### src/rtl/adder_share_arb.sv
// adder_share_arb: round-robin sharing of one fixed-latency wide adder among NUM_REQ requesters,
// with a requester tag pipeline that returns each sum in acceptance order.
module adder_share_arb #(
    parameter int NUM_REQ = 4,
    parameter int DATA_W = 96,
    parameter int ADD_LATENCY = 3,
    parameter int CNT_W = 32
) (
    input  logic                              clk,
    input  logic                              rst,
    input  logic [NUM_REQ-1:0]                req_valid,
    output logic [NUM_REQ-1:0]                req_ready,
    input  logic [NUM_REQ*DATA_W-1:0]         req_a,
    input  logic [NUM_REQ*DATA_W-1:0]         req_b,
    input  logic                              pause,
    output logic [DATA_W-1:0]                 add_dina,
    output logic [DATA_W-1:0]                 add_dinb,
    input  logic [DATA_W:0]                   add_dout,
    output logic                              rsp_valid,
    output logic [$clog2(NUM_REQ)-1:0]        rsp_id,
    output logic [DATA_W:0]                   rsp_data,
    output logic [$clog2(ADD_LATENCY+2):0]    inflight,
    output logic                              idle,
    output logic [CNT_W-1:0]                  issue_count
);
    localparam int IW = $clog2(NUM_REQ);
    localparam int D = ADD_LATENCY + 1;
    localparam int FW = $clog2(ADD_LATENCY+2) + 1;
    logic [IW-1:0] ptr, gid, idx;
    logic hit, xfer;
    logic [D-1:0] tag_v;
    logic [IW-1:0] tag_id [D];
    // Scan downward so the last hit written is the nearest valid index at or above ptr.
    always_comb begin
        hit = 1'b0;
        gid = '0;
        idx = '0;
        for (int k = NUM_REQ - 1; k >= 0; k--) begin
            idx = IW'((int'(ptr) + k) % NUM_REQ);
            if (req_valid[idx]) begin
                hit = 1'b1;
                gid = idx;
            end
        end
        xfer = hit && !pause && !rst;
        req_ready = xfer ? (NUM_REQ'(1) << gid) : '0;
    end
    always_ff @(posedge clk) begin
        if (rst) begin
            ptr <= '0;
            tag_v <= '0;
            for (int i = 0; i < D; i++) tag_id[i] <= '0;
            add_dina <= '0;
            add_dinb <= '0;
            inflight <= '0;
            issue_count <= '0;
        end else begin
            tag_v <= {tag_v[D-2:0], xfer};
            tag_id[0] <= gid;
            for (int i = 1; i < D; i++) tag_id[i] <= tag_id[i-1];
            add_dina <= xfer ? req_a[gid*DATA_W +: DATA_W] : '0;
            add_dinb <= xfer ? req_b[gid*DATA_W +: DATA_W] : '0;
            if (xfer) ptr <= (gid == IW'(NUM_REQ - 1)) ? '0 : gid + 1'b1;
            inflight <= inflight + {{(FW-1){1'b0}}, xfer} - {{(FW-1){1'b0}}, rsp_valid};
            if (xfer && !(&issue_count)) issue_count <= issue_count + 1'b1;
        end
    end
    assign rsp_valid = tag_v[D-1];
    assign rsp_id = tag_id[D-1];
    assign rsp_data = rsp_valid ? add_dout : '0;
    assign idle = (inflight == '0) && !xfer;
endmodule

### config.mk
export PLATFORM = ihp-sg13g2
export DESIGN_NAME = adder_share_arb
export DESIGN_NICKNAME = d
export VERILOG_FILES = /design/src/rtl/adder_share_arb.sv
export SDC_FILE = /design/constraint.sdc
export NUM_CORES = 1
export LEC_CHECK = 0
export ABC_CLOCK_PERIOD_IN_PS = 1730
export BUFFER_PORTS_ARGS = -buffer_cell sg13g2_buf_2
export CAP_MARGIN = 20
export CORE_AREA = 18 18 389 392
export DETAILED_ROUTE_END_ITERATION = 12
export DIE_AREA = 0 0 407 410
export SKIP_CTS_REPAIR_TIMING = 1
export SLEW_MARGIN = 20
export SYNTH_ARGS = -nofsm -noshare
export SYNTH_HDL_FRONTEND = slang
export SYNTH_SLANG_ARGS = --single-unit
### constraint.sdc
create_clock -name clk -period 1.73 [get_ports clk]
set_input_delay 0.4325 -clock clk [delete_from_list [all_inputs] [get_ports clk]]
set_output_delay 0.4325 -clock clk [all_outputs]
set_load 0.02 [all_outputs]
==> summary.txt, run 1 <==
Status: finished clean
Hold path startpoint: tag_v[2]$_SDFF_PP0_
WL per Instance: 41.9 um
Critical Path RT: 1.30 ns
Slew at the pin closest to its max-slew limit: 0.316 ns
Commonest non-fill, non-tap cell in the layout: buf_2
Setup TNS: 0 ns
Worst Hold Depth: 1
FF-to-FF End: add_dina[30]$_SDFF_PP0_
Via count: 15800
P_leak: 6.21 uW
Data arrival time of the critical path: 1.25 ns
Worst setup path class: input pin to primary output
Switch Pwr: 3500 uW
Clock transition at path regs: 0.02 ns
Clock share of power: 0.321
Core ar.: 0.137 sq mm
# port buffers: 1204
Ratio of cells with drive above 1 in the final layout: 0.460
Final instance area: 0.0426 sq mm
Total track usage: 0.0929
Post-route clock period utilization: 0.973
Hold Slack: 0.256 ns
Internal power: 13500 uW
Sequential fraction of the synthesis area: 0.453
Root buffer cell: buf_16
Final hold vios: 0
Worst reg2reg path depth: 11
Routed WL: 127 mm
R2R Path Start: ptr[0]$_SDFFE_PP0P_
Combinational Power Share: 0.203
Post-synth cell types: 33
First-pass GRT wire length: 163 mm
Commonest non-fill, non-tap cells in the layout: buf_2 (1247), mux2_1 (384), tiehi (242)
Mapped Cells: 1434
Initial antenna violation count: 10
Metal2 GRT Util: 0.218
Synth Register Bits: 242
Relative slew slack: 0.874
Die Y: 410 um
Row cnt: 98
Final ANT Viol Nets: 0
YS warnings: 1
I/O pins: 1205
R2r setup slk: 0.17 ns
Crit end category: primary output
CTS sink count: 242
Via-per-instance ratio: 5.24
P per Cell Area: 399 mW/mm^2
Max-capacitance violation count: 0
RSZ-0062 raised after global routing: true
Die ar.: 0.167 sq mm
Inserted Clock Buffers: 40
Max-fanout violation count: 0
Seq pwr share: 0.477
Pre-Repair DR Iteration Count: 5
Layout fillers: 9173
Die width: 407 um
DP Wirelength: 114 mm
Largest net degree at the start of global routing: 9
Clock tree buffer depth: 3
Layout Cells excl Fill: 3023
Num tapcells: 0
Total gr overflow: 0
Peak VDD IR: 14.9 mV
DP Worst Slack: -0.273 ns
Switching part of the total: 0.206
Vias in the first global route: 16400
Initial Util: 0.191
Final Max Tran Viols: 0
Worst clock skew: 0.00498 ns
1st-iter DRT viols: 812
# H-tree levels: 3
Hold path endpoint: tag_v[3]$_SDFF_PP0_
Minimum clock period: 1.68 ns
Syn avg cell area: 18.3 sq um
DR DRC count: 0
Inst Count DP: 2971
Final worst setup slack: 0.0468 ns
Clk Latency, worst-skew pair: 0.28 ns
GRT Metal3 Usage: 0.157
Layout Nets: 3893
Metal4 Track Usage GR: 0.00225
Area delta synth->final: 62.7%
Hold/Removal Path Class: flip-flop to flip-flop
Max Fclk: 594 MHz
Count of final setup violators: 0
Most Used Layer, Global Route: Metal2
Syn Std Cell Area: 0.0262 sq mm
Placer Congestion: 0.651
CP Launch Type: input pin
Crit Path Max Fanout: 6
CTS tree: built
Post-DP Area: 0.0405 sq mm
==> cell usage after synthesis <==
library cell | instances | area [sq um]
a21o_1 | 3 | 38.1
a21oi_1 | 7 | 63.5
a221oi_1 | 1 | 14.5
a22oi_1 | 193 | 2090
and2_1 | 104 | 943
and3_1 | 4 | 50.8
and3_2 | 2 | 25.4
and4_1 | 4 | 58.1
buf_1 | 29 | 210
buf_2 | 77 | 699
buf_4 | 12 | 174
buf_8 | 14 | 330
dfrbpq_1 | 242 | 11900
inv_1 | 206 | 1120
inv_2 | 1 | 7.26
mux2_1 | 384 | 6970
nand2_1 | 8 | 58.1
nand3_1 | 11 | 99.8
nand3b_1 | 5 | 63.5
nand4_1 | 8 | 87.1
nor2_1 | 41 | 298
nor2b_1 | 14 | 127
nor3_1 | 13 | 118
nor3_2 | 4 | 65.3
nor4_1 | 5 | 54.4
nor4_2 | 1 | 21.8
o21ai_1 | 7 | 63.5
or2_1 | 1 | 9.07
or2_2 | 1 | 10.9
or3_1 | 1 | 12.7
tiehi | 1 | 7.26
xnor2_1 | 20 | 290
xor2_1 | 10 | 145
==> routing by layer <==
| layer | wire length, um | part of all wire |
|---|---|---|
| Metal5 | 165 | 0.0013 |
| Metal3 | 58100 | 0.46 |
| Metal2 | 64400 | 0.51 |
| Metal4 | 4030 | 0.032 |
==> how the worst max path moves through the flow <==
| stage | end | start | slack, ns | cells past startpoint |
|---|---|---|---|---|
| 2_1_floorplan | req_ready[0] | req_valid[1] | -0.03 | 10 |
| 3_3_place_gp | add_dina[34]$_SDFF_PP0_ | req_valid[0] | -0.11 | 11 |
| 3_5_place_dp | add_dinb[92]$_SDFF_PP0_ | req_valid[0] | -0.27 | 12 |
| 4_1_cts | req_ready[1] | ptr[0]$_SDFFE_PP0P_ | -0.13 | 8 |
| 5_1_grt | req_ready[3] | ptr[0]$_SDFFE_PP0P_ | -0.07 | 7 |
| 6_report | req_ready[1] | req_valid[0] | 0.05 | 9 |
==> power groups by stage <==
stage	registers, uW	logic [uW]	clock network (uW)
2_1_floorplan	8340	1520	0
3_3_place_gp	8170	3390	0
3_5_place_dp	8170	3410	0
4_1_cts	8110	3420	5530
5_1_grt	8130	3690	5750
6_report	8110	3450	5460
==> through the flow <==
stage / util / total power, uW
after floorplan: - / 9850
after global placement: 0.295 / 11600
after detailed placement: 0.295 / 11600
after CTS: 0.309 / 17100
after global routing: 0.310 / 17600
final: 0.310 / 17000
==> state kept, by name, summed over array words and instances (netlist names) <==
| name | cells |
|---|---|
| add_dina | 96 |
| add_dinb | 96 |
| inflight | 4 |
| issue_count | 32 |
| ptr | 2 |
| tag_id | 8 |
| tag_v | 4 |
==> worst max-delay path, stage by stage <==
cell and delay (ns):
buf_2 0.08, nor2b_2 0.09, nor3_1 0.11, o21ai_1 0.11, buf_8 0.10, buf_8 0.08, nor2_2 0.05, and2_1 0.11
buf_8 0.08
==> kinds of logic (layout without fill, tap and decap cells) <==
| family | count (synthesis) | in the layout | share of synthesized area |
|---|---|---|---|
| mux | 384 | 384 | 0.266 |
| compound gates | 211 | 211 | 0.0868 |
| simple gates | 227 | 227 | 0.0803 |
| xor+xnor | 30 | 30 | 0.0166 |
| buf+inv | 339 | 1685 | 0.0971 |
| other cells | 1 | 244 | 0.000277 |
| flops | 242 | 242 | 0.453 |
==> layout make-up <==
cell class                      instances  area (sq um)  area share
Timing Repair Buffer                 1436         14100       0.332
Sequential cell                       242         11900       0.278
Multi-Input combinational cell        852         11800       0.277
Clock buffer                           42          1910      0.0447
Tie cell                              242          1760      0.0412
Inverter                              207          1130      0.0265
Antenna cell                            2          10.9    0.000255
(Power assumes the default switching activity.)
==> run 2, diff against run 1 <==
- BUFFER_PORTS_ARGS: -buffer_cell sg13g2_buf_2 -> unset
- CORE_AREA: 18 18 389 392 -> 18 18 398 401
- DIE_AREA: 0 0 407 410 -> 0 0 416 419
- DONT_BUFFER_PORTS: unset -> 1
==> summary.txt, run 2 (synthesized netlist as in run 1, its figures left out) <==
Max-capacitance violation count: 0 (unchanged)
P_leak: 7.25 uW (+17%)
Via-per-instance ratio: 6.31 (+20%)
Total track usage: 0.0868 (-0.00603)
Die ar.: 0.174 sq mm (+4.5%)
Initial antenna violation count: 18 (+8)
Worst clock skew: 0.0116 ns (+0.00664 ns)
Crit Path Max Fanout: 5 (-1)
Slowest stage cell, crit path: nor4_2
Row cnt: 101 (+3.1%)
Bufs and invs on worst path: 2 (-2)
Slew at the pin closest to its max-slew limit: 0.280 ns (-0.0360 ns)
DP Worst Slack: -0.447 ns (-0.173 ns)
P per Cell Area: 502 mW/mm^2 (+26%)
Max Fclk: 614 MHz (+3.3%)
Initial Util: 0.181 (-0.0101)
First-pass GRT wire length: 152 mm (-6.4%)
RSZ-0062 raised after global routing: true
Status: finished clean
CP max stage delay: 0.18 ns (+0.07 ns)
Core ar.: 0.145 sq mm (+5.6%)
Final Max Tran Viols: 0 (unchanged)
WL per Instance: 66.1 um (+58%)
Area delta synth->final: 21.7%
Inserted Clock Buffers: 40 (unchanged)
Total gr overflow: 0 (unchanged)
Post-DP Area: 0.0297 sq mm (-27%)
Final worst setup slack: 0.100 ns (+0.0533 ns)
Hold/Removal Path Class: flip-flop to flip-flop
Relative slew slack: 0.888 (+0.0143)
Ratio of cells with drive above 1 in the final layout: 0.112 (-0.348)
Layout fillers: 10100 (+9.8%)
Final instance area: 0.0319 sq mm (-25%)
Worst path most repeated cell: nor4_2
Pre-Repair DR Iteration Count: 4 (-1)
Metal3 WL post-DR: 55.8 mm (-3.9%)
# port buffers: 0 (-100%)
Largest net degree at the start of global routing: 51 (+42)
CP Launch Type: input pin
1st-iter DRT viols: 814 (+0.25%)
Count of final setup violators: 0 (unchanged)
Commonest non-fill, non-tap cell in the layout: mux2_1
Routed WL: 123 mm (-3.1%)
Layout Nets: 2721 (-30%)
Max-fanout violation count: 0 (unchanged)
Final ANT Viol Nets: 0 (unchanged)
Die Y: 419 um (+2.2%)
Placer Congestion: 0.730 (+12%)
Peak VDD IR: 5.62 mV (-62%)
Critical Path RT: 1.30 ns (about the same)
Root buffer cell: buf_16
Metal2 wire length: 60.9 mm (-5.5%)
Wire length on Metal4: 3.96 mm (-1.7%)
Minimum clock period: 1.63 ns (-0.0533 ns)
Biggest regs: add_dina (96), add_dinb (96), issue_count (32)
Worst setup path class: input pin to primary output
Via count: 11700 (-26%)
Final hold vios: 0 (unchanged)
DR DRC count: 0 (unchanged)
Die width: 416 um (+2.2%)
Num tapcells: 0 (unchanged)
Critical path, cell by cell: nor4_2 > or3_1 > inv_4 > nor4_2 > nor2b_1 > buf_2
Vias in the first global route: 11900 (-27%)
Crit end category: primary output
DP Wirelength: 112 mm (-1.7%)
CP top delay family: simple AND/OR/NAND/NOR gates
CTS tree: built
Power Total: 16000 uW (-5.9%)
Post-route clock period utilization: 0.942 (-0.0308)
CTS sink count: 242 (unchanged)
I/O pins: 1205 (unchanged)
Clk Latency, worst-skew pair: 0.28 ns (about the same)
# H-tree levels: 3 (unchanged)
Data arrival time of the critical path: 1.20 ns (-0.05 ns)
Clock transition at path regs: 0.03 ns (about the same)
Setup TNS: 0 ns (unchanged)
Clock tree buffer depth: 3 (unchanged)
Commonest non-fill, non-tap cells in the layout: mux2_1 (384), tiehi (242), dfrbpq_1 (241)
## run 2: cell types whose count changed in the layout (fill, tap and decap cells not counted), moves of 5 or more
cell | before | now
and2_2 | 0 | 9
buf_1 | 103 | 128
buf_8 | 60 | 45
buf_4 | 17 | 22
and2_1 | 104 | 95
buf_2 | 1247 | 58
antennanp | 2 | 8
## run 2: worst reg2reg max path: stages (launching register included)
cell and delay, ns:
dfrbpq_2 0.21, inv_2 0.03, a221oi_1 0.16, o21ai_1 0.11, buf_8 0.12, buf_8 0.09
buf_16 0.08, buf_8 0.08, buf_8 0.09, buf_16 0.08, buf_4 0.09, mux2_1 0.14
a22oi_1 0.12, inv_1 0.05
## run 2: layout make-up
| type | count | area [sq um] | share of cell area |
|---|---|---|---|
| Tie cell | 242 | 1760 | 0.0551 |
| Timing Repair Buffer | 264 | 3330 | 0.105 |
| Antenna cell | 8 | 43.5 | 0.00137 |
| Inverter | 207 | 1140 | 0.0356 |
| Sequential cell | 242 | 11900 | 0.372 |
| Clock buffer | 42 | 1910 | 0.0598 |
| Multi-Input combinational cell | 852 | 11800 | 0.372 |
## run 2: per-layer routing
layer | vias up | share of wire | GRT usage
Metal5 | - | 0.017 | 0.00556
Metal4 | 52 | 0.032 | 0.00736
Metal3 | 346 | 0.45 | 0.143
Metal2 | 5611 | 0.50 | 0.196
Metal1 | 5715 | - | -
## run 2: final timing paths
path                            slack, ns                 endpoint  cells after the start                     from
worst max-delay path                 0.10                     idle                      6             req_valid[1]
worst min-delay path                 0.26  tag_id[0][3]$_SDFF_PP0_                      1  tag_id[0][1]$_SDFF_PP0_
worst max register to register       0.17  add_dina[17]$_SDFF_PP0_                     13      ptr[0]$_SDFFE_PP0P_
worst min register to register       0.26  tag_id[0][3]$_SDFF_PP0_                      1  tag_id[0][1]$_SDFF_PP0_
## run 2: through the flow
stage                     cells  hold WS, ns   util
after floorplan            1675        0.246      -
after global placement     1793        0.248  0.204
after detailed placement   1801        0.249  0.205
after CTS                  1843        0.256  0.218
after global routing       1857        0.262  0.220
final                      1857        0.256  0.220
## run 2: report_power, final
group | total, uW | internal [uW] | switching (uW)
combinational | 2180 | 1270 | 914
sequential | 8420 | 8040 | 388
clock | 5410 | 3530 | 1870
total | 16000 | 12800 | 3170
==> run 3, diff against run 2 <==
- MAX_ROUTING_LAYER: unset -> Metal4
==> summary.txt, run 3 (synthesized netlist as in run 1, its figures left out) <==
Status: finished clean
# port buffers: 0 (unchanged)
Total gr overflow: 0 (unchanged)
DP Worst Slack: -0.447 ns (unchanged)
DR DRC count: 0 (unchanged)
Slowest stage cell, crit path: nor4_2
Minimum clock period: 1.70 ns (+0.0745 ns)
Routed WL: 123 mm (about the same)
R2R Path Start: ptr[0]$_SDFFE_PP0P_
Clk Latency, worst-skew pair: 0.27 ns (about the same)
Largest net degree at the start of global routing: 51 (unchanged)
Max-fanout violation count: 0 (unchanged)
Final Max Tran Viols: 0 (unchanged)
Peak VDD IR: 5.60 mV (-0.25%)
Hold path endpoint: issue_count[10]$_SDFFE_PP0P_
CTS sink count: 242 (unchanged)
Ratio of cells with drive above 1 in the final layout: 0.111 (-0.00108)
Final hold vios: 0 (unchanged)
Via-per-instance ratio: 6.30 (-0.23%)
Final worst setup slack: 0.0256 ns (-0.0745 ns)
Total track usage: 0.119 (+0.0326)
P_leak: 7.24 uW (about the same)
R2r setup slk: 0.19 ns (+0.02 ns)
DP Wirelength: 112 mm (unchanged)
Die ar.: 0.174 sq mm (unchanged)
Data arrival time of the critical path: 1.27 ns (+0.07 ns)
Biggest regs: add_dina (96), add_dinb (96), issue_count (32)
First-pass GRT wire length: 154 mm (+0.80%)
1st-iter DRT viols: 715 (-12%)
WL per Instance: 65.6 um (-0.74%)
Worst Hold Depth: 1 (unchanged)
Final ANT Viol Nets: 0 (unchanged)
Worst setup path class: input pin to primary output
Count of final setup violators: 0 (unchanged)
Commonest non-fill, non-tap cells in the layout: mux2_1 (384), tiehi (242), dfrbpq_1 (241)
Crit end category: primary output
Initial antenna violation count: 21 (+3)
Critical path, cell by cell: nor4_2 > or3_1 > inv_4 > nor4_2 > nor2b_1 > buf_2
Crit Path Max Fanout: 5 (unchanged)
Max-capacitance violation count: 0 (unchanged)
Num tapcells: 0 (unchanged)
Layout Nets: 2721 (unchanged)
Post-route clock period utilization: 0.985 (+0.0430)
Via count: 11800 (+0.42%)
Inserted Clock Buffers: 40 (unchanged)
FF-to-FF End: add_dina[76]$_SDFF_PP0_
Layout fillers: 10100 (-0.069%)
Worst clock skew: 0.00879 ns (-0.00283 ns)
Slew at the pin closest to its max-slew limit: 0.335 ns (+0.0548 ns)
Relative slew slack: 0.866 (-0.0219)
Clock transition at path regs: 0.03 ns (about the same)
Worst path most repeated cell: nor4_2
Layout Cells excl Fill: 1869 (+0.65%)
CP max stage delay: 0.24 ns (+0.06 ns)
Die Y: 419 um (unchanged)
Root buffer cell: buf_16
Hold path startpoint: rst
Commonest non-fill, non-tap cell in the layout: mux2_1
Core ar.: 0.145 sq mm (unchanged)
I/O pins: 1205 (unchanged)
Setup TNS: 0 ns (unchanged)
Worst reg2reg path depth: 11 (-2)
CTS tree: built
P per Cell Area: 501 mW/mm^2 (-0.27%)
Die width: 416 um (unchanged)
Clock tree buffer depth: 3 (unchanged)
# H-tree levels: 3 (unchanged)
Pre-Repair DR Iteration Count: 4 (unchanged)
Hold/Removal Path Class: input pin to flip-flop
Vias in the first global route: 11900 (+0.21%)
Row cnt: 101 (unchanged)
CP Launch Type: input pin
Initial Util: 0.181 (unchanged)
RSZ-0062 raised after global routing: true
Max Fclk: 587 MHz (-4.4%)
Layout Utilization: 0.220 (+0.000425)
Placer Congestion: 0.932 (+28%)
Inst Count DP: 1801 (unchanged)
Area delta synth->final: 22.0%
Critical Path RT: 1.30 ns (about the same)
-- run 3: changes by cell type in the layout (fill, tap and decap cells not counted), sizes merged --
cell and delta:
antennanp +12
-- run 3: routing by layer --
metal | wire length [um] | vias to the layer above | GRT usage
Metal5 | 0 | - | -
Metal4 | 2640 | 0 | 0.000851
Metal3 | 57900 | 301 | 0.148
Metal2 | 62100 | 5748 | 0.203
Metal1 | - | 5724 | -
-- run 3: critical path, delay by kind of cell --
kind	cells	cell delay, ns
buffers and inverters	2	0.18
and+or+nand+nor	4	0.66
-- run 3: report_power, final --
group / internal [uW] / switching [uW]
combinational: 1270 / 912
clock: 3530 / 1860
sequential: 8040 / 389
total: 12800 / 3160
-- run 3: worst max path at each step --
stage	startpoint	endpoint	slack (ns)	cells after the start
floorplan	req_valid[1]	req_ready[0]	-0.03	10
global placement	req_valid[2]	add_dinb[59]$_SDFF_PP0_	-0.40	10
detailed placement	req_valid[2]	add_dina[87]$_SDFF_PP0_	-0.45	11
CTS	req_valid[2]	idle	-0.35	6
global route	req_valid[1]	idle	-0.08	6
finish	req_valid[1]	idle	0.03	6
-- run 3: stage by stage --
step,total power [uW],hold WS (ns),instance area (sq um)
2_1_floorplan,9850,0.246,27900
3_3_place_gp,10600,0.248,29600
3_5_place_dp,10600,0.249,29700
4_1_cts,16100,0.256,31600
5_1_grt,16500,0.262,31900
6_report,16000,0.255,31900
-- run 3: final cells by class --
| class | instances | area [sq um] | area share |
|---|---|---|---|
| timing repair buffer | 264 | 3340 | 0.104 |
| clock buffer | 42 | 1910 | 0.0596 |
| sequential | 242 | 11900 | 0.371 |
| multi-input combinational | 852 | 11800 | 0.371 |
| inverter | 207 | 1140 | 0.0356 |
| tie | 242 | 1760 | 0.0550 |
| antenna | 20 | 109 | 0.00341 |
